This design was run with a modified .lib file in place of the original IHP SG13G2 PDK's. Gate delays, capacitances and power were changed (see the excerpt below), so these are not the results of the original IHP SG13G2. The PDK's .lef, .gds and wire RC files are unchanged.

## src/rtl/axi4_stream_sc_pkt_fifo_if.sv

```systemverilog
// rtl/axi4_stream_sc_pkt_fifo_if.sv - AXI4-Stream bundle with master/slave modports
interface axi4_stream_if #(
  parameter int DATA_WIDTH = 32,
  parameter int USER_WIDTH = 1,
  parameter int DEST_WIDTH = 1,
  parameter int ID_WIDTH   = 1
);
  logic [DATA_WIDTH-1:0]   tdata;
  logic [DATA_WIDTH/8-1:0] tstrb;
  logic [DATA_WIDTH/8-1:0] tkeep;
  logic                    tlast;
  logic [USER_WIDTH-1:0]   tuser;
  logic [DEST_WIDTH-1:0]   tdest;
  logic [ID_WIDTH-1:0]     tid;
  logic                    tvalid;
  logic                    tready;

  modport master (output tdata, tstrb, tkeep, tlast, tuser, tdest, tid, tvalid,
                  input  tready);
  modport slave  (input  tdata, tstrb, tkeep, tlast, tuser, tdest, tid, tvalid,
                  output tready);
endinterface

```

## src/rtl/axi4_stream_sc_pkt_fifo.sv

```systemverilog
// rtl/axi4_stream_sc_pkt_fifo.sv - single-clock AXI4-Stream packet FIFO
// Store-and-forward or cut-through, with overflow / error packet drop and statistics.
module axi4_stream_sc_pkt_fifo #(
  parameter int BUFFER_DEPTH       = 64,
  parameter int DATA_WIDTH         = 32,
  parameter int USER_WIDTH         = 1,
  parameter int DEST_WIDTH         = 1,
  parameter int ID_WIDTH           = 1,
  parameter bit STORE_AND_FORWARD  = 1'b1,
  parameter bit ALLOW_BACKPRESSURE = 1'b0,
  parameter bit DROP_ON_ERROR      = 1'b0,
  parameter int ALMOST_FULL_LVL    = BUFFER_DEPTH - 8
) (
  input  logic                            clk_i,
  input  logic                            rst_i,
  axi4_stream_if.slave                    pkt_i,
  axi4_stream_if.master                   pkt_o,
  output logic [$clog2(BUFFER_DEPTH):0]   used_words_o,
  output logic [$clog2(BUFFER_DEPTH):0]   pkts_o,
  output logic                            almost_full_o,
  output logic                            drop_pulse_o,
  output logic [31:0]                     drop_cnt_o
);
  localparam int AW = $clog2(BUFFER_DEPTH);
  localparam int KW = DATA_WIDTH / 8;
  localparam int WW = DATA_WIDTH + 2 * KW + 1 + USER_WIDTH + DEST_WIDTH + ID_WIDTH;
  localparam bit DROP_MODE = STORE_AND_FORWARD && !ALLOW_BACKPRESSURE;
  localparam bit ERR_MODE  = STORE_AND_FORWARD && DROP_ON_ERROR;
  localparam logic [AW:0] DEPTH_C = (AW + 1)'(BUFFER_DEPTH);
  localparam logic [AW:0] AF_LVL  = (AW + 1)'(ALMOST_FULL_LVL);
  localparam logic [AW:0] PTR_ONE = (AW + 1)'(1);

  if (!STORE_AND_FORWARD && !ALLOW_BACKPRESSURE) begin : g_illegal_cfg
    $error("axi4_stream_sc_pkt_fifo: cut-through requires ALLOW_BACKPRESSURE=1");
  end

  typedef enum logic {ST_ACCEPT, ST_DROP} state_t;
  state_t state_q, state_d;

  logic [AW:0]   wr_ptr, commit_ptr, rd_ptr;
  logic [WW-1:0] mem [BUFFER_DEPTH];
  logic [WW-1:0] in_word, ram_q, out_q;
  logic          s1_v, out_v;
  logic          full, in_hs, out_hs, out_last_hs, err_beat;
  logic          wr_en, commit, rewind, avail, rd_req, out_load;
  logic [AW:0]   rewind_cnt, used_d;

  assign full         = used_words_o == DEPTH_C;
  assign pkt_i.tready = ALLOW_BACKPRESSURE ? !full : 1'b1;
  assign in_hs        = pkt_i.tvalid && pkt_i.tready;
  assign err_beat     = ERR_MODE && pkt_i.tlast && pkt_i.tuser[0];
  assign in_word      = {pkt_i.tdata, pkt_i.tstrb, pkt_i.tkeep, pkt_i.tlast,
                         pkt_i.tuser, pkt_i.tdest, pkt_i.tid};

  // Overflow is judged on the registered count, so a same-cycle read does not rescue the beat.
  always_comb begin
    state_d = state_q;
    wr_en   = 1'b0;
    commit  = 1'b0;
    rewind  = 1'b0;
    if (in_hs) begin
      unique case (state_q)
        ST_ACCEPT: begin
          if (DROP_MODE && full) begin
            rewind = 1'b1;
            if (!pkt_i.tlast) state_d = ST_DROP;
          end else if (err_beat) begin
            rewind = 1'b1;
          end else begin
            wr_en  = 1'b1;
            commit = pkt_i.tlast;
          end
        end
        ST_DROP: begin
          if (pkt_i.tlast) state_d = ST_ACCEPT;
        end
      endcase
    end
  end

  assign rewind_cnt  = rewind ? (wr_ptr - commit_ptr) : '0;
  assign used_d      = used_words_o + {{AW{1'b0}}, wr_en} - {{AW{1'b0}}, out_hs} - rewind_cnt;
  assign avail       = STORE_AND_FORWARD ? (rd_ptr != commit_ptr) : (rd_ptr != wr_ptr);
  assign out_hs      = out_v && pkt_o.tready;
  assign out_last_hs = out_hs && pkt_o.tlast;
  // Two-stage read pipeline: RAM read register, then the output register.
  assign out_load    = s1_v && (!out_v || out_hs);
  assign rd_req      = avail && (!s1_v || out_load);

  always_ff @(posedge clk_i) begin
    if (wr_en)  mem[wr_ptr[AW-1:0]] <= in_word;
    if (rd_req) ram_q <= mem[rd_ptr[AW-1:0]];
  end

  always_ff @(posedge clk_i or posedge rst_i) begin
    if (rst_i) begin
      state_q       <= ST_ACCEPT;
      wr_ptr        <= '0;
      commit_ptr    <= '0;
      rd_ptr        <= '0;
      s1_v          <= 1'b0;
      out_v         <= 1'b0;
      out_q         <= '0;
      used_words_o  <= '0;
      pkts_o        <= '0;
      almost_full_o <= 1'b0;
      drop_pulse_o  <= 1'b0;
      drop_cnt_o    <= '0;
    end else begin
      state_q <= state_d;
      if (rewind)     wr_ptr <= commit_ptr;
      else if (wr_en) wr_ptr <= wr_ptr + PTR_ONE;
      if (commit)     commit_ptr <= wr_ptr + PTR_ONE;
      if (rd_req)     rd_ptr <= rd_ptr + PTR_ONE;

      if (rd_req)        s1_v <= 1'b1;
      else if (out_load) s1_v <= 1'b0;
      if (out_load) begin
        out_q <= ram_q;
        out_v <= 1'b1;
      end else if (out_hs) begin
        out_v <= 1'b0;
      end

      used_words_o  <= used_d;
      almost_full_o <= used_d >= AF_LVL;
      unique case ({commit, out_last_hs})
        2'b10:   pkts_o <= pkts_o + PTR_ONE;
        2'b01:   pkts_o <= pkts_o - PTR_ONE;
        default: pkts_o <= pkts_o;
      endcase
      drop_pulse_o <= rewind;
      if (rewind && !(&drop_cnt_o)) drop_cnt_o <= drop_cnt_o + 32'd1;
    end
  end

  assign pkt_o.tvalid = out_v;
  assign {pkt_o.tdata, pkt_o.tstrb, pkt_o.tkeep, pkt_o.tlast,
          pkt_o.tuser, pkt_o.tdest, pkt_o.tid} = out_q;
endmodule
```

## src/flat_wrapper.sv

```systemverilog
// flat-port wrapper written by rule: the top's interface ports become plain ports
module axi4_stream_sc_pkt_fifo_flat 
#(
  parameter int BUFFER_DEPTH       = 64,
  parameter int DATA_WIDTH         = 32,
  parameter int USER_WIDTH         = 1,
  parameter int DEST_WIDTH         = 1,
  parameter int ID_WIDTH           = 1,
  parameter bit STORE_AND_FORWARD  = 1'b1,
  parameter bit ALLOW_BACKPRESSURE = 1'b0,
  parameter bit DROP_ON_ERROR      = 1'b0,
  parameter int ALMOST_FULL_LVL    = BUFFER_DEPTH - 8
)
  (clk_i, rst_i, used_words_o, pkts_o, almost_full_o, drop_pulse_o, drop_cnt_o, pkt_i_tdata, pkt_i_tstrb, pkt_i_tkeep, pkt_i_tlast, pkt_i_tuser, pkt_i_tdest, pkt_i_tid, pkt_i_tvalid, pkt_i_tready, pkt_o_tdata, pkt_o_tstrb, pkt_o_tkeep, pkt_o_tlast, pkt_o_tuser, pkt_o_tdest, pkt_o_tid, pkt_o_tvalid, pkt_o_tready);
  axi4_stream_if #(.DATA_WIDTH(DATA_WIDTH), .USER_WIDTH(USER_WIDTH), .DEST_WIDTH(DEST_WIDTH), .ID_WIDTH(ID_WIDTH)) pkt_i_i ();
  axi4_stream_if #(.DATA_WIDTH(DATA_WIDTH), .USER_WIDTH(USER_WIDTH), .DEST_WIDTH(DEST_WIDTH), .ID_WIDTH(ID_WIDTH)) pkt_o_i ();
  input  logic clk_i;
  input  logic rst_i;
  output logic [$clog2(BUFFER_DEPTH):0] used_words_o;
  output logic [$clog2(BUFFER_DEPTH):0] pkts_o;
  output logic almost_full_o;
  output logic drop_pulse_o;
  output logic [31:0] drop_cnt_o;
  input wire logic [$bits(pkt_i_i.tdata)-1:0] pkt_i_tdata;
  input wire logic [$bits(pkt_i_i.tstrb)-1:0] pkt_i_tstrb;
  input wire logic [$bits(pkt_i_i.tkeep)-1:0] pkt_i_tkeep;
  input wire logic [$bits(pkt_i_i.tlast)-1:0] pkt_i_tlast;
  input wire logic [$bits(pkt_i_i.tuser)-1:0] pkt_i_tuser;
  input wire logic [$bits(pkt_i_i.tdest)-1:0] pkt_i_tdest;
  input wire logic [$bits(pkt_i_i.tid)-1:0] pkt_i_tid;
  input wire logic [$bits(pkt_i_i.tvalid)-1:0] pkt_i_tvalid;
  output wire logic [$bits(pkt_i_i.tready)-1:0] pkt_i_tready;
  output wire logic [$bits(pkt_o_i.tdata)-1:0] pkt_o_tdata;
  output wire logic [$bits(pkt_o_i.tstrb)-1:0] pkt_o_tstrb;
  output wire logic [$bits(pkt_o_i.tkeep)-1:0] pkt_o_tkeep;
  output wire logic [$bits(pkt_o_i.tlast)-1:0] pkt_o_tlast;
  output wire logic [$bits(pkt_o_i.tuser)-1:0] pkt_o_tuser;
  output wire logic [$bits(pkt_o_i.tdest)-1:0] pkt_o_tdest;
  output wire logic [$bits(pkt_o_i.tid)-1:0] pkt_o_tid;
  output wire logic [$bits(pkt_o_i.tvalid)-1:0] pkt_o_tvalid;
  input wire logic [$bits(pkt_o_i.tready)-1:0] pkt_o_tready;
  assign pkt_i_i.tdata = pkt_i_tdata;
  assign pkt_i_i.tstrb = pkt_i_tstrb;
  assign pkt_i_i.tkeep = pkt_i_tkeep;
  assign pkt_i_i.tlast = pkt_i_tlast;
  assign pkt_i_i.tuser = pkt_i_tuser;
  assign pkt_i_i.tdest = pkt_i_tdest;
  assign pkt_i_i.tid = pkt_i_tid;
  assign pkt_i_i.tvalid = pkt_i_tvalid;
  assign pkt_i_tready = pkt_i_i.tready;
  assign pkt_o_tdata = pkt_o_i.tdata;
  assign pkt_o_tstrb = pkt_o_i.tstrb;
  assign pkt_o_tkeep = pkt_o_i.tkeep;
  assign pkt_o_tlast = pkt_o_i.tlast;
  assign pkt_o_tuser = pkt_o_i.tuser;
  assign pkt_o_tdest = pkt_o_i.tdest;
  assign pkt_o_tid = pkt_o_i.tid;
  assign pkt_o_tvalid = pkt_o_i.tvalid;
  assign pkt_o_i.tready = pkt_o_tready;
  axi4_stream_sc_pkt_fifo #(.BUFFER_DEPTH(BUFFER_DEPTH), .DATA_WIDTH(DATA_WIDTH), .USER_WIDTH(USER_WIDTH), .DEST_WIDTH(DEST_WIDTH), .ID_WIDTH(ID_WIDTH), .STORE_AND_FORWARD(STORE_AND_FORWARD), .ALLOW_BACKPRESSURE(ALLOW_BACKPRESSURE), .DROP_ON_ERROR(DROP_ON_ERROR), .ALMOST_FULL_LVL(ALMOST_FULL_LVL)) u_core (.clk_i(clk_i), .rst_i(rst_i), .pkt_i(pkt_i_i), .pkt_o(pkt_o_i), .used_words_o(used_words_o), .pkts_o(pkts_o), .almost_full_o(almost_full_o), .drop_pulse_o(drop_pulse_o), .drop_cnt_o(drop_cnt_o));
endmodule
```

## config.mk

```make
export PLATFORM = ihp-sg13g2
export DESIGN_NAME = axi4_stream_sc_pkt_fifo_flat
export DESIGN_NICKNAME = d
export VERILOG_FILES = /design/src/rtl/axi4_stream_sc_pkt_fifo_if.sv /design/src/rtl/axi4_stream_sc_pkt_fifo.sv /design/src/flat_wrapper.sv
export SDC_FILE = /design/constraint.sdc
export NUM_CORES = 2
export LEC_CHECK = 0
export ABC_AREA = 1
export BUFFER_PORTS_ARGS = -buffer_cell sg13g2_buf_2
export CAP_MARGIN = 25
export CORE_ASPECT_RATIO = 0.9
export CORE_UTILIZATION = 60
export DETAILED_ROUTE_END_ITERATION = 10
export HOLD_SLACK_MARGIN = 0.06
export LIB_FILES = /design/modified/sg13g2_stdcell_typ_1p20V_25C.lib
export PLACE_DENSITY = 0.78
export SYNTH_ARGS = -nofsm -noshare
export SYNTH_HDL_FRONTEND = slang
export SYNTH_SLANG_ARGS = --single-unit
```

## constraint.sdc

```tcl
create_clock -name clk_i -period 5.3 [get_ports clk_i]
set_clock_uncertainty 0.05 [all_clocks]
set_input_delay 0.53 -clock clk_i [delete_from_list [all_inputs] [get_ports clk_i]]
set_output_delay 0.53 -clock clk_i [all_outputs]
set_load 0.02 [all_outputs]
```

## ihp-sg13g2_excerpts/config.mk

```make
# From ihp-sg13g2/config.mk (excerpt)
# A value set with ?= is a default, which the design's own settings replace.
export DONT_USE_CELLS += \
sg13g2_lgcp_1 \
sg13g2_sighold \
sg13g2_slgcp_1 \
sg13g2_dfrbp_2
export IO_PLACER_V ?= Metal2
export IO_PLACER_H ?= Metal3
export MIN_ROUTING_LAYER    ?= Metal2
export MAX_ROUTING_LAYER    ?= Metal5
```

## ihp-sg13g2_excerpts/tech.lef

```lef
# From ihp-sg13g2/lef/sg13g2_tech.lef (excerpt)
LAYER Metal1
  TYPE ROUTING ;
  DIRECTION HORIZONTAL ;
  PITCH 0.42 ;
  WIDTH 0.16 ;
END Metal1
LAYER Metal2
  TYPE ROUTING ;
  DIRECTION VERTICAL ;
  PITCH 0.48 ;
  WIDTH 0.20 ;
END Metal2
LAYER Metal3
  TYPE ROUTING ;
  DIRECTION HORIZONTAL ;
  PITCH 0.42 ;
  WIDTH 0.20 ;
END Metal3
LAYER Metal4
  TYPE ROUTING ;
  DIRECTION VERTICAL ;
  PITCH 0.48 ;
  WIDTH 0.20 ;
END Metal4
LAYER Metal5
  TYPE ROUTING ;
  DIRECTION HORIZONTAL ;
  PITCH 0.42 ;
  WIDTH 0.20 ;
END Metal5
# From ihp-sg13g2/lef/sg13g2_stdcell.lef (excerpt)
SITE CoreSite
  CLASS CORE ;
  SIZE 0.48 BY 3.78 ;
END CoreSite
```

## ihp-sg13g2_excerpts/setRC.tcl

```tcl
# From ihp-sg13g2/setRC.tcl (excerpt)
# Resistance in kohm and capacitance in pF, per um of wire. Final timing uses extracted values instead.
set_layer_rc -layer Metal2 -resistance 2.53519E-03 -capacitance 1.69121E-04
set_layer_rc -layer Metal3 -resistance 1.54329E-03 -capacitance 1.82832E-04
set_layer_rc -layer Metal4 -resistance 6.31424E-04 -capacitance 1.66454E-04
set_layer_rc -layer Metal5 -resistance 6.84051E-04 -capacitance 8.57431E-05
set_wire_rc -signal -resistance 2.07259E-03 -capacitance 1.73072E-04
set_wire_rc -clock -resistance 2.48603E-03 -capacitance 1.44812E-04
```

## ihp-sg13g2_excerpts/modified/cells.lib

```liberty
/* Modified .lib (not the original IHP SG13G2 values) */
/* Excerpt of the modified library that the flow read. Cells: for some kinds of gate, the type with
   the most instances after synthesis. Some cells of the worst setup path after synthesis are
   included. Delay tables are given for some arcs of that path, cut to the rows and columns near its
   slews and loads. Further tables are examples, with their first few index points only. Everything
   else is left out. */
/* /design/modified/sg13g2_stdcell_typ_1p20V_25C.lib (modified) */
library (sg13g2_stdcell_typ_1p20V_25C) {
  delay_model : table_lookup;
  capacitive_load_unit (1,pf);
  leakage_power_unit : "1pW";
  time_unit : "1ns";
  voltage_unit : "1V";
  nom_voltage : 1.2;
  power_lut_template (POWER_7x7ds1) {
    variable_1 : input_transition_time;
    variable_2 : total_output_net_capacitance;
  }
  lu_table_template (TIMING_DELAY_7x7ds1) {
    variable_1 : input_net_transition;
    variable_2 : total_output_net_capacitance;
  }
  power_lut_template (passive_POWER_7x1ds1) {
    variable_1 : input_transition_time;
  }
  cell (sg13g2_a21oi_1) {
    area : 9.072;
    cell_leakage_power : 51.5147;
    pin (Y) {
      direction : "output";
      function : "!((A1*A2)+B1)";
      max_capacitance : 0.3;
      timing () {
        related_pin : "A1";
        timing_sense : negative_unate;
        timing_type : combinational;
        cell_rise (TIMING_DELAY_7x7ds1) {
          index_1 ("0.0186, 0.0966");
          index_2 ("0.001, 0.0234, 0.039");
          values ( \
            "0.0727108, 0.27699, 0.416541", \
            "0.112604, 0.327301, 0.467509" \
          );
        }
      }
    }
    pin (A1) {
      direction : "input";
      capacitance : 0.00283308;
      rise_capacitance : 0.00280676;
      fall_capacitance : 0.0028594;
    }
    pin (A2) {
      direction : "input";
      capacitance : 0.00286652;
      rise_capacitance : 0.00291007;
      fall_capacitance : 0.00282297;
    }
    pin (B1) {
      direction : "input";
      capacitance : 0.00270559;
      rise_capacitance : 0.00277187;
      fall_capacitance : 0.00263932;
    }
  }
  cell (sg13g2_and2_1) {
    area : 9.072;
    cell_leakage_power : 86.6943;
    pin (X) {
      direction : "output";
      function : "(A*B)";
      max_capacitance : 0.3;
      timing () {
        related_pin : "A";
        timing_sense : positive_unate;
        timing_type : combinational;
        cell_rise (TIMING_DELAY_7x7ds1) {
          index_1 ("0.0186, 0.0966, 0.174");
          index_2 ("0.001, 0.0234, 0.039");
          values ( \
            "0.0596677, 0.121574, 0.160907", \
            "0.0886385, 0.151421, 0.190685", \
            "0.10765, 0.171176, 0.210643" \
          );
        }
      }
    }
    pin (A) {
      direction : "input";
      capacitance : 0.00223745;
      rise_capacitance : 0.00223905;
      fall_capacitance : 0.00223585;
    }
    pin (B) {
      direction : "input";
      capacitance : 0.00223179;
      rise_capacitance : 0.00227876;
      fall_capacitance : 0.00218481;
    }
  }
  cell (sg13g2_buf_1) {
    area : 7.2576;
    cell_leakage_power : 48.5395;
    pin (X) {
      direction : "output";
      function : "A";
      max_capacitance : 0.3;
    }
    pin (A) {
      direction : "input";
      capacitance : 0.00167491;
      rise_capacitance : 0.00169662;
      fall_capacitance : 0.0016532;
    }
  }
  cell (sg13g2_buf_4) {
    area : 14.5152;
    pin (X) {
      direction : "output";
      function : "A";
      max_capacitance : 1.2;
      timing () {
        related_pin : "A";
        timing_sense : positive_unate;
        timing_type : combinational;
        cell_fall (TIMING_DELAY_7x7ds1) {
          index_1 ("0.0186, 0.0966");
          index_2 ("0.001, 0.0936");
          values ( \
            "0.0611957, 0.124113", \
            "0.0978482, 0.161754" \
          );
        }
      }
    }
    pin (A) {
      direction : "input";
      capacitance : 0.00273959;
      rise_capacitance : 0.00285581;
      fall_capacitance : 0.00262338;
    }
  }
  cell (sg13g2_dfrbpq_1) {
    area : 48.9888;
    cell_leakage_power : 403.308;
    pin (Q) {
      direction : "output";
      function : "IQ";
      max_capacitance : 0.3;
      timing () {
        related_pin : "CLK";
        timing_sense : non_unate;
        timing_type : rising_edge;
        cell_rise (TIMING_DELAY_7x7ds1) {
          index_1 ("0.0186, 0.0966");
          index_2 ("0.0234, 0.039");
          values ( \
            "0.223772, 0.267521", \
            "0.262299, 0.306165" \
          );
        }
      }
    }
    pin (CLK) {
      direction : "input";
      capacitance : 0.0025758;
      rise_capacitance : 0.0027615;
      fall_capacitance : 0.00235916;
      internal_power () {
        rise_power (passive_POWER_7x1ds1) {
          index_1 ("0.0186, 0.0966");
          values ( \
            "0.0175644, 0.0169502" \
          );
        }
      }
    }
    pin (D) {
      direction : "input";
      capacitance : 0.00132025;
      rise_capacitance : 0.00131086;
      fall_capacitance : 0.00132964;
    }
    pin (RESET_B) {
      direction : "input";
      capacitance : 0.00473059;
      rise_capacitance : 0.00473983;
      fall_capacitance : 0.00472289;
    }
    ff (IQ,IQN) {
      clear : "RESET_B'";
      clocked_on : "CLK";
      next_state : "D";
    }
  }
  cell (sg13g2_inv_1) {
    area : 5.4432;
    cell_leakage_power : 32.1316;
    pin (Y) {
      direction : "output";
      function : "!(A)";
      max_capacitance : 0.3;
      timing () {
        related_pin : "A";
        timing_sense : negative_unate;
        timing_type : combinational;
        cell_rise (TIMING_DELAY_7x7ds1) {
          index_1 ("0.0186, 0.0966");
          index_2 ("0.001, 0.0234");
          values ( \
            "0.0281736, 0.116309", \
            "0.0545718, 0.174509" \
          );
        }
      }
    }
    pin (A) {
      direction : "input";
      capacitance : 0.00289612;
      rise_capacitance : 0.00294839;
      fall_capacitance : 0.00284387;
    }
  }
  cell (sg13g2_mux2_1) {
    area : 18.144;
    cell_leakage_power : 123.169;
    pin (X) {
      direction : "output";
      function : "(!S*A0)+(S*A1)";
      max_capacitance : 0.3;
      timing () {
        related_pin : "A0";
        timing_sense : positive_unate;
        timing_type : combinational;
        cell_rise (TIMING_DELAY_7x7ds1) {
          index_1 ("0.0186, 0.0966");
          index_2 ("0.001, 0.0234, 0.039");
          values ( \
            "0.0777625, 0.147273, 0.190965", \
            "0.112718, 0.182556, 0.226343" \
          );
        }
      }
      internal_power () {
        related_pin : "S";
        rise_power (POWER_7x7ds1) {
          index_1 ("0.0186, 0.0966");
          index_2 ("0.001, 0.0234");
          values ( \
            "0.0129798, 0.013524", \
            "0.0128492, 0.0133658" \
          );
        }
      }
    }
    pin (A0) {
      direction : "input";
      capacitance : 0.00264152;
      rise_capacitance : 0.00268186;
      fall_capacitance : 0.00260118;
    }
    pin (A1) {
      direction : "input";
      capacitance : 0.00274038;
      rise_capacitance : 0.00278056;
      fall_capacitance : 0.0027002;
    }
    pin (S) {
      direction : "input";
      capacitance : 0.00479779;
      rise_capacitance : 0.00484176;
      fall_capacitance : 0.00475383;
    }
  }
  cell (sg13g2_nand2_1) {
    area : 7.2576;
    cell_leakage_power : 47.1224;
    pin (Y) {
      direction : "output";
      function : "!(A*B)";
      max_capacitance : 0.3;
    }
    pin (A) {
      direction : "input";
      capacitance : 0.00204901;
      rise_capacitance : 0.00207862;
      fall_capacitance : 0.0020194;
    }
    pin (B) {
      direction : "input";
      capacitance : 0.00211447;
      rise_capacitance : 0.00219818;
      fall_capacitance : 0.00203074;
    }
  }
  cell (sg13g2_nand3_1) {
    area : 9.072;
    pin (Y) {
      direction : "output";
      function : "!(A*B*C)";
      max_capacitance : 0.3;
      timing () {
        related_pin : "C";
        timing_sense : negative_unate;
        timing_type : combinational;
        cell_fall (TIMING_DELAY_7x7ds1) {
          index_1 ("0.0186, 0.0966");
          index_2 ("0.001, 0.0234");
          values ( \
            "0.0645807, 0.21754", \
            "0.093669, 0.252852" \
          );
        }
      }
    }
    pin (A) {
      direction : "input";
      capacitance : 0.00204464;
      rise_capacitance : 0.00207018;
      fall_capacitance : 0.0020191;
    }
    pin (B) {
      direction : "input";
      capacitance : 0.00213674;
      rise_capacitance : 0.00221159;
      fall_capacitance : 0.00206189;
    }
    pin (C) {
      direction : "input";
      capacitance : 0.00211521;
      rise_capacitance : 0.00220118;
      fall_capacitance : 0.00202924;
    }
  }
  cell (sg13g2_nor2_1) {
    area : 7.2576;
    cell_leakage_power : 31.5109;
    pin (Y) {
      direction : "output";
      function : "!(A+B)";
      max_capacitance : 0.3;
    }
    pin (A) {
      direction : "input";
      capacitance : 0.00325353;
      rise_capacitance : 0.00322303;
      fall_capacitance : 0.00328402;
    }
    pin (B) {
      direction : "input";
      capacitance : 0.00312339;
      rise_capacitance : 0.00320226;
      fall_capacitance : 0.00304451;
    }
  }
  cell (sg13g2_nor2b_2) {
    area : 12.7008;
    pin (Y) {
      direction : "output";
      function : "!(A+!B_N)";
      max_capacitance : 0.6;
      timing () {
        related_pin : "A";
        timing_sense : negative_unate;
        timing_type : combinational;
        cell_rise (TIMING_DELAY_7x7ds1) {
          index_1 ("0.0186, 0.0966, 0.174");
          index_2 ("0.001, 0.0468");
          values ( \
            "0.0405529, 0.220332", \
            "0.067723, 0.266961", \
            "0.0814482, 0.311285" \
          );
        }
      }
    }
    pin (A) {
      direction : "input";
      capacitance : 0.00606867;
      rise_capacitance : 0.00623594;
      fall_capacitance : 0.0059014;
    }
    pin (B_N) {
      direction : "input";
      capacitance : 0.0028681;
      rise_capacitance : 0.00291577;
      fall_capacitance : 0.00282043;
    }
  }
  cell (sg13g2_o21ai_1) {
    area : 9.072;
    cell_leakage_power : 96.2464;
    pin (Y) {
      direction : "output";
      function : "!((A1+A2)*B1)";
      max_capacitance : 0.3;
      timing () {
        related_pin : "A1";
        timing_sense : negative_unate;
        timing_type : combinational;
        cell_fall (TIMING_DELAY_7x7ds1) {
          index_1 ("0.0186, 0.0966");
          index_2 ("0.001, 0.0234");
          values ( \
            "0.0417084, 0.127246", \
            "0.065891, 0.158899" \
          );
        }
      }
      internal_power () {
        related_pin : "B1";
        rise_power (POWER_7x7ds1) {
          index_1 ("0.0186, 0.0966");
          index_2 ("0.001, 0.0234, 0.039");
          values ( \
            "0.00231303, 0.00301445, 0.00300404", \
            "0.00210356, 0.00269209, 0.00274531" \
          );
        }
      }
    }
    pin (A1) {
      direction : "input";
      capacitance : 0.00236009;
      rise_capacitance : 0.00242493;
      fall_capacitance : 0.00229524;
    }
    pin (A2) {
      direction : "input";
      capacitance : 0.00233842;
      rise_capacitance : 0.00246928;
      fall_capacitance : 0.00220756;
    }
    pin (B1) {
      direction : "input";
      capacitance : 0.00224674;
      rise_capacitance : 0.00230973;
      fall_capacitance : 0.00218375;
    }
  }
  cell (sg13g2_or2_1) {
    area : 9.072;
    cell_leakage_power : 72.3838;
    pin (X) {
      direction : "output";
      function : "(A+B)";
      max_capacitance : 0.3;
      timing () {
        related_pin : "A";
        timing_sense : positive_unate;
        timing_type : combinational;
        cell_rise (TIMING_DELAY_7x7ds1) {
          index_1 ("0.0186, 0.0966, 0.174");
          index_2 ("0.001, 0.0234, 0.039");
          values ( \
            "0.0586214, 0.127235, 0.172405", \
            "0.0972716, 0.166429, 0.211655", \
            "0.122197, 0.192259, 0.237441" \
          );
        }
      }
    }
    pin (A) {
      direction : "input";
      capacitance : 0.00190094;
      rise_capacitance : 0.00189366;
      fall_capacitance : 0.00190821;
    }
    pin (B) {
      direction : "input";
      capacitance : 0.00176878;
      rise_capacitance : 0.0018087;
      fall_capacitance : 0.00172886;
    }
  }
  cell (sg13g2_tiehi) {
    area : 7.2576;
    cell_leakage_power : 23.8071;
    pin (L_HI) {
      direction : "output";
      function : "1";
    }
  }
  cell (sg13g2_xnor2_1) {
    area : 14.5152;
    cell_leakage_power : 83.7498;
    pin (Y) {
      direction : "output";
      function : "!(A^B)";
      max_capacitance : 0.3;
      timing () {
        related_pin : "A";
        timing_sense : non_unate;
        timing_type : combinational;
        cell_rise (TIMING_DELAY_7x7ds1) {
          index_1 ("0.0186, 0.0966, 0.174");
          index_2 ("0.001, 0.0234");
          values ( \
            "0.0658193, 0.225562", \
            "0.0991447, 0.264485", \
            "0.119847, 0.298104" \
          );
        }
      }
    }
    pin (A) {
      direction : "input";
      capacitance : 0.00556557;
      rise_capacitance : 0.00559843;
      fall_capacitance : 0.00553271;
    }
    pin (B) {
      direction : "input";
      capacitance : 0.00503743;
      rise_capacitance : 0.00505851;
      fall_capacitance : 0.00501634;
    }
  }
}
```

The following results are with the modified .lib, not the original.
# Word-level counts from Yosys, hierarchy flattened
# Memory sizes are Yosys's and may differ from the RTL's. A register that Yosys moved wholly into a read port is not among the register bits.
# Index checks and enable logic that the tools add are counted.
# op_classes
bitwise_logic,1
muxes,22
n_shift,0
add_sub_neg,9
mul,0
n_eq_ne,4
magnitude_cmp,1
n_div,0
n_reduce_logical,15
# ops
cell,n
$add A32 B1 Y32 const B,1
$reduce_and A32 Y1,1
$add A7 B1 Y7 const B,3
$mux W7,3
$mux W1,17
$pmux W7 S2,1
$sub A7 B7 Y7,2
$reduce_bool A2 Y1,4
$add A7 B1 Y7,1
$eq A7 B7 Y1 const B,1
$ge A7 B6 Y1 const B,1
$ne A7 B7 Y1,1
$sub A7 B1 Y7,1
$sub A7 B1 Y7 const B,1
$logic_and A1 B1 Y1,5
$logic_not A1 Y1,3
$eq A2 B1 Y1 const B,1
$eq A2 B2 Y1 const B,1
$logic_or A1 B1 Y1,2
$pmux W1 S2,1
$not A1 Y1,1
# totals
latchBits,0
mem_count,1
ram_bits,2816
out_inout_bits,94
regBits,116
elab_cells,65
mem_bits_ro,0
input_bits,48
# mem_list
memory,words,width,rd,rd_ports_with_merged_regs,wr,line,source
u_core.mem,64,44,1,1,1,axi4_stream_sc_pkt_fifo.sv:41,logic [WW-1:0] mem [BUFFER_DEPTH];

# Longest topological paths before layout
# logic_depth
ltp_word,8
depth_mapped,25
mapped_depth_nobuf,21

# Worst setup path after synthesis
# OpenSTA, ideal clock, no wires.
# synth_path
kind,reg2reg
start,register u_core.drop_cnt_o[2]
end,register u_core.drop_cnt_o[10]
path_stages_with_launch,23
setup_ns,0.121
path_slack_ns,2.946
required_time_ns,5.129
t_arrival_ns,2.183
path_buffers,9
path_cell_list,dfrbpq_1 > buf_8 > nand3_1 > buf_4 > nor2b_2 > nand4_1 > buf_4 > nor2b_2 > nand4_1 > buf_4 > nor2b_2 > nand4_1 > buf_4 > nor2b_2 > nand4_1 > buf_4 > nor2b_2 > nand4_1 > o21ai_1 > buf_8 > buf_16 > buf_16 > o21ai_1
# synth_between
elab_chain_len,3
elab_cells_between_ends,4
classes_between,1 x add/sub; 3 x reduce/logical
# synth_lines
element,line,source
from (decl),axi4_stream_sc_pkt_fifo.sv:22,output logic [31:0] drop_cnt_o
from (signal assigned),axi4_stream_sc_pkt_fifo.sv:133,if (rewind && !(&drop_cnt_o)) drop_cnt_o <= drop_cnt_o + 32'd1;
"parallel branches: the longest is 3 deep, another holds $add A32 B1 Y32",-,
# Parallel ways; which one is timed is not known.
# A chain may end at the register's enable or synchronous reset.

# Worst setup path after layout
# layout_path
start,input port pkt_i_tvalid
end,memory u_core.mem[6][31] in the netlist's numbering
# layout_between
elab_chain_len,3
# layout_lines
element,line,source
from (decl),flat_wrapper.sv:31,input wire logic [$bits(pkt_i_i.tvalid)-1:0] pkt_i_tvalid;
$mux W1,axi4_stream_sc_pkt_fifo.sv:61,if (in_hs) begin
$mux W1,axi4_stream_sc_pkt_fifo.sv:91,if (wr_en) mem[wr_ptr[AW-1:0]] <= in_word;
$mux W1 (not written as such),axi4_stream_sc_pkt_fifo.sv:91,
to (decl),axi4_stream_sc_pkt_fifo.sv:41,
# No other way between the ends.

# Cells and area after synthesis, for the excerpt's cell types
# synth_cells_by_type
cell,n,total_area_um2
dfrbpq_1,2976,145790.7
mux2_1,2336,42384.4
o21ai_1,1765,16012.1
nand2_1,1677,12171.0
buf_1,1280,9289.7
inv_1,833,4534.2
nand3_1,427,3873.7
a21oi_1,340,3084.5
nor2_1,154,1117.7
xnor2_1,50,725.8
and2_1,42,381.0
buf_4,11,159.7
nor2b_2,5,63.5
or2_1,5,45.4
tiehi,1,7.3
other types (20),1209,14421.6
all cells,13111,254062.2

# Slew, load and delay along the worst setup path after synthesis
# OpenSTA, ideal clock, no wires.
# synth_launch
kind,reg2reg
launch_clock_arrival_ns,0.0000
# synth_arcs
cell,pins,edges,in_slew_ns,fanout,load_pF,arc_delay_ns,t_out_ns
dfrbpq_1,CLK to Q,rise to rise,0.0000,2,0.0264,0.2231,0.2231
buf_8,A to X,rise to rise,0.1165,3,0.0102,0.1016,0.3247
nand3_1,C to Y,rise to fall,0.0231,1,0.0026,0.0774,0.4021
buf_4,A to X,fall to fall,0.0542,2,0.0109,0.0847,0.4868
nor2b_2,A to Y,fall to rise,0.0243,4,0.0113,0.0832,0.5699
nand4_1,A to Y,rise to fall,0.0861,1,0.0026,0.1053,0.6752
buf_4,A to X,fall to fall,0.0874,2,0.0109,0.1003,0.7756
nor2b_2,A to Y,fall to rise,0.0254,3,0.0094,0.0760,0.8516
nand4_1,A to Y,rise to fall,0.0761,1,0.0026,0.1014,0.9530
buf_4,A to X,fall to fall,0.0858,3,0.0139,0.1017,1.0547
nor2b_2,A to Y,fall to rise,0.0275,2,0.0071,0.0680,1.1227
nand4_1,A to Y,rise to fall,0.0643,1,0.0026,0.0969,1.2195
buf_4,A to X,fall to fall,0.0839,4,0.0183,0.1038,1.3233
nor2b_2,A to Y,fall to rise,0.0304,2,0.0071,0.0691,1.3924
nand4_1,A to Y,rise to fall,0.0675,1,0.0026,0.0981,1.4905
buf_4,A to X,fall to fall,0.0844,2,0.0109,0.0989,1.5894
nor2b_2,A to Y,fall to rise,0.0253,3,0.0062,0.0635,1.6530
nand4_1,A to Y,rise to fall,0.0597,2,0.0044,0.1116,1.7646
o21ai_1,A2 to Y,fall to rise,0.1093,1,0.0064,0.1186,1.8832
buf_8,A to X,rise to rise,0.0996,6,0.0693,0.1194,2.0025
buf_16,A to X,rise to rise,0.0492,10,0.0315,0.0753,2.0778
buf_16,A to X,rise to rise,0.0228,10,0.0242,0.0613,2.1392
o21ai_1,A1 to Y,rise to fall,0.0198,1,0.0013,0.0434,2.1825
# synth_capture
t_arrival_ns,2.1825
required_time_ns,5.1289
path_slack_ns,2.9464

The following results are with the modified .lib, not the original.
==> impl_metrics.tcl <==
set metrics [dict create \
    min_from "u_core.out_q[2]" \
    drc 0 \
    status "finished, violations left" \
    cp_common_cell "nand2_1" \
    die_h_um 652 \
    route.detailed.wl_per_inst_um 36.9 \
    grt_pass1_vias 106617 \
    drive_above_1_share_pct 4.21 \
    cp.arrival_ps 4950 \
    syn_area_per_cell_um2 19.4 \
    totalWireLength_um 631000 \
    worstPathRequired_ps 5550 \
    vias 109413 \
    layout_setup_ws_ps 602 \
    dp_hpwl_um 472000 \
    viasPerCell 6.41 \
    cp_num_buf_inv 5 \
    rr_worst_depth 10 \
    p_leak_uw 4.61 \
    dpl-instance-area_um2 279000 \
    cts_buffers 453 \
    cts_tree "built" \
    pre_cts_ws_ps 763 \
    drtIter0Drc 8898 \
    violations "max-fanout violations" \
    die_w_um 721 \
    grt_max_degree 17 \
    synthSimpleGateAreaFrac_pct 9.07 \
    pin_count 142 \
    r2r_slack_ps 900 \
    fin_area_um2 300000 \
    synthMuxAreaShare_pct 16.7 \
    drv_fanout 1 \
    rows 162 \
    cts_htree_levels 6 \
    syn-instance-count 13111 \
    maxCapViolCount 0 \
    clockRootBuffer "buf_16" \
    tightest_slew_ps 1670 \
    coreArea_um2 420000 \
    synth_compound_area_share_pct 10.4 \
    area_growth_syn_to_layout_pct 18.3 \
    setup-tns-final_ps 0 \
    slowest_delay_ps 1410 \
    crit_family "simple AND/OR/NAND/NOR gates" \
    final_nets 17116 \
    clock_path_buffers 4 \
    hold_depth 2 \
    min_path_type "register to register" \
    synth.distinct_cells 35 \
    finalMaxSlewViolations 0 \
    crit_path_max_fanout 8 \
    p_per_area_nw_per_um2 358 \
    rsz0062_at_grt "false" \
    crit_path_top_delay_cell "nor2_1" \
    yosysWarningCount 1 \
    synth_area_um2 254000 \
    synth-seq-cells 2976 \
    grt_pass1_wl_um 895000 \
    fillers 17669 \
    cp_cell_sequence "dlygate4sd3_1 > buf_2 > nand2_1 > inv_4 > nand2_1 > nor2_1 > nand2_1 > nor2_1 > buf_1 > buf_1 > mux2_1" \
    numPortBuffers 140 \
    nWellTaps 0 \
    drt_pass1_iterations 5 \
    cts_repair_resize_count 0 \
    ys_seq_area_share_pct 57.4 \
    peakVddDrop_uv 9630 \
    globalplace.congestion 0.496 \
    cts.sink_count 2976 \
    hold_viol_final 0 \
    layout_commonest_cell "dfrbpq_1" \
    worst_setup_path_end_kind "register" \
    min_to "u_core.out_q[2]" \
    finalCriticalPeriod_ps 4700 \
    clk_pin_slew_ps 20 \
    track_usage_pct 16.6 \
    seqCellArea_um2 146000 \
    cp-start-kind "input port" \
    dieArea_um2 470000 \
    synth_xor_xnor_area_share_pct 0.377 \
    max_slew_margin_pct 33.4 \
    fmax_mhz 213 \
    crit_type "input port to register" \
    r2r_end "u_core.mem[6][31]" \
    grt-ovfl-total 0 \
    insertion_delay_ps 430 \
    synth_comb_area_leader "multiplexers" \
    final_cell_mix "dfrbpq_1, tiehi, mux2_1" \
    start_util_pct 60.5 \
    r2r-start "u_core.state_q" \
    fin_crit_sh_pct 88.6 \
    postRouteAntennaNets 0 \
    antenna_found_initial 22 \
    setup_viol 0 \
    multi_input_area_um2 92900 \
]
metrics by stage:
stage | utilization (%) | hold slack, ps | power (uW) | cells
after global routing | 71.6 | 60.9 | 110000 | 17080
final | 71.6 | 233 | 107000 | 17081
after detailed placement | 66.6 | 226 | 89500 | 16612
after global placement | 66.6 | 223 | 88800 | 16612
after CTS | 71.6 | 71.5 | 107000 | 17078
after floorplan | - | 212 | 82300 | 15971
synth_stat cells, drive strengths merged:
| cell | instances | share of area (%) |
|---|---|---|
| nor2b | 10 | 0.043 |
| xor2 | 16 | 0.091 |
| a221oi | 172 | 0.98 |
| a21o | 284 | 1.4 |
| dfrbpq | 2976 | 57 |
| nand3 | 427 | 1.5 |
| nand3b | 54 | 0.27 |
| and2 | 42 | 0.15 |
| nor4 | 1 | 0.0043 |
| inv | 837 | 1.8 |
| nand2 | 1678 | 4.8 |
| buf | 1406 | 4.2 |
| nand2b | 47 | 0.17 |
| or2 | 5 | 0.018 |
| xnor2 | 50 | 0.29 |
| nor2 | 158 | 0.46 |
| and4 | 1 | 0.0057 |
| mux2 | 2336 | 17 |
| o21ai | 1765 | 6.3 |
| a21oi | 340 | 1.2 |
| a22oi | 123 | 0.53 |
| nor3 | 29 | 0.11 |
| nand4 | 326 | 1.4 |
| and3 | 27 | 0.13 |
| tiehi | 1 | 0.0029 |
worst max path at each step:
stage                      start              endpoint  slack (ps)  cells past startpoint
finish              pkt_i_tvalid     u_core.mem[6][31]         600                     11
global route        pkt_i_tvalid     u_core.mem[6][31]         690                     11
CTS                 pkt_i_tvalid     u_core.mem[6][31]         960                     11
detailed placement  pkt_i_tvalid     u_core.mem[6][31]         760                     10
global placement    pkt_i_tvalid     u_core.mem[6][31]         800                     10
floorplan                  rst_i  u_core.almost_full_o        1980                      1
where the power goes:
part	switching (uW)	total (uW)	internal, uW
clock network	6110	17600	11500
registers	2570	68900	66300
logic	11200	21000	9810
area by class of cell:
type,count,share of cell area (%)
multi-input cells,7891,30.9
repair buffers,2048,5.09
inverters,837,1.52
clock buffers,465,7.02
tie cells,2861,6.91
flip-flops and latches,2976,48.5
diodes,3,0.00543
timing repair:
action / in CTS / in global routing
setup buffers: 0 / 0
setup endpoints to repair: 0 / 0
hold endpoints to repair: 1 / 0
hold buffers: 1 / 0
worst reg2reg max path: stages (launching register included):
cell and delay, ps:
dfrbpq_1 170, inv_1 50, nand2_1 260, inv_4 70, nand2_1 230, nor2_1 480
nand2_1 420, nor2_1 1410, buf_1 520, buf_1 370, mux2_1 230
flip-flops by register name (all words and copies together) (netlist names):
name,count
u_core.mem,2816
u_core.out_q,44
u_core.ram_q,44
u_core.drop_cnt_o,32
u_core.commit_ptr,7
u_core.pkts_o,7
u_core.rd_ptr,7
u_core.used_words_o,7
u_core.wr_ptr,7
u_core.almost_full_o,1
u_core.drop_pulse_o,1
u_core.pkt_o.tvalid,1
u_core.s1_v,1
u_core.state_q,1
layer usage:
layer   vias to the layer above  global-route usage (%)  part of all wire, %  wire (um)
Metal5                        -                  0.0249                 0.18       1110
Metal4                      132                    2.36                  9.0      56800
Metal3                     5654                    27.2                   45     283000
Metal2                    51311                    37.9                   46     289000
Metal1                    52316                       -                    -          -
logic make-up after synthesis:
kind of cell,Yosys count
compound gates,2684
xor+xnor,66
buf+inv,2243
flops,2976
mux,2336
other cells,1
simple gates,2805
(Power assumes the default switching activity.)
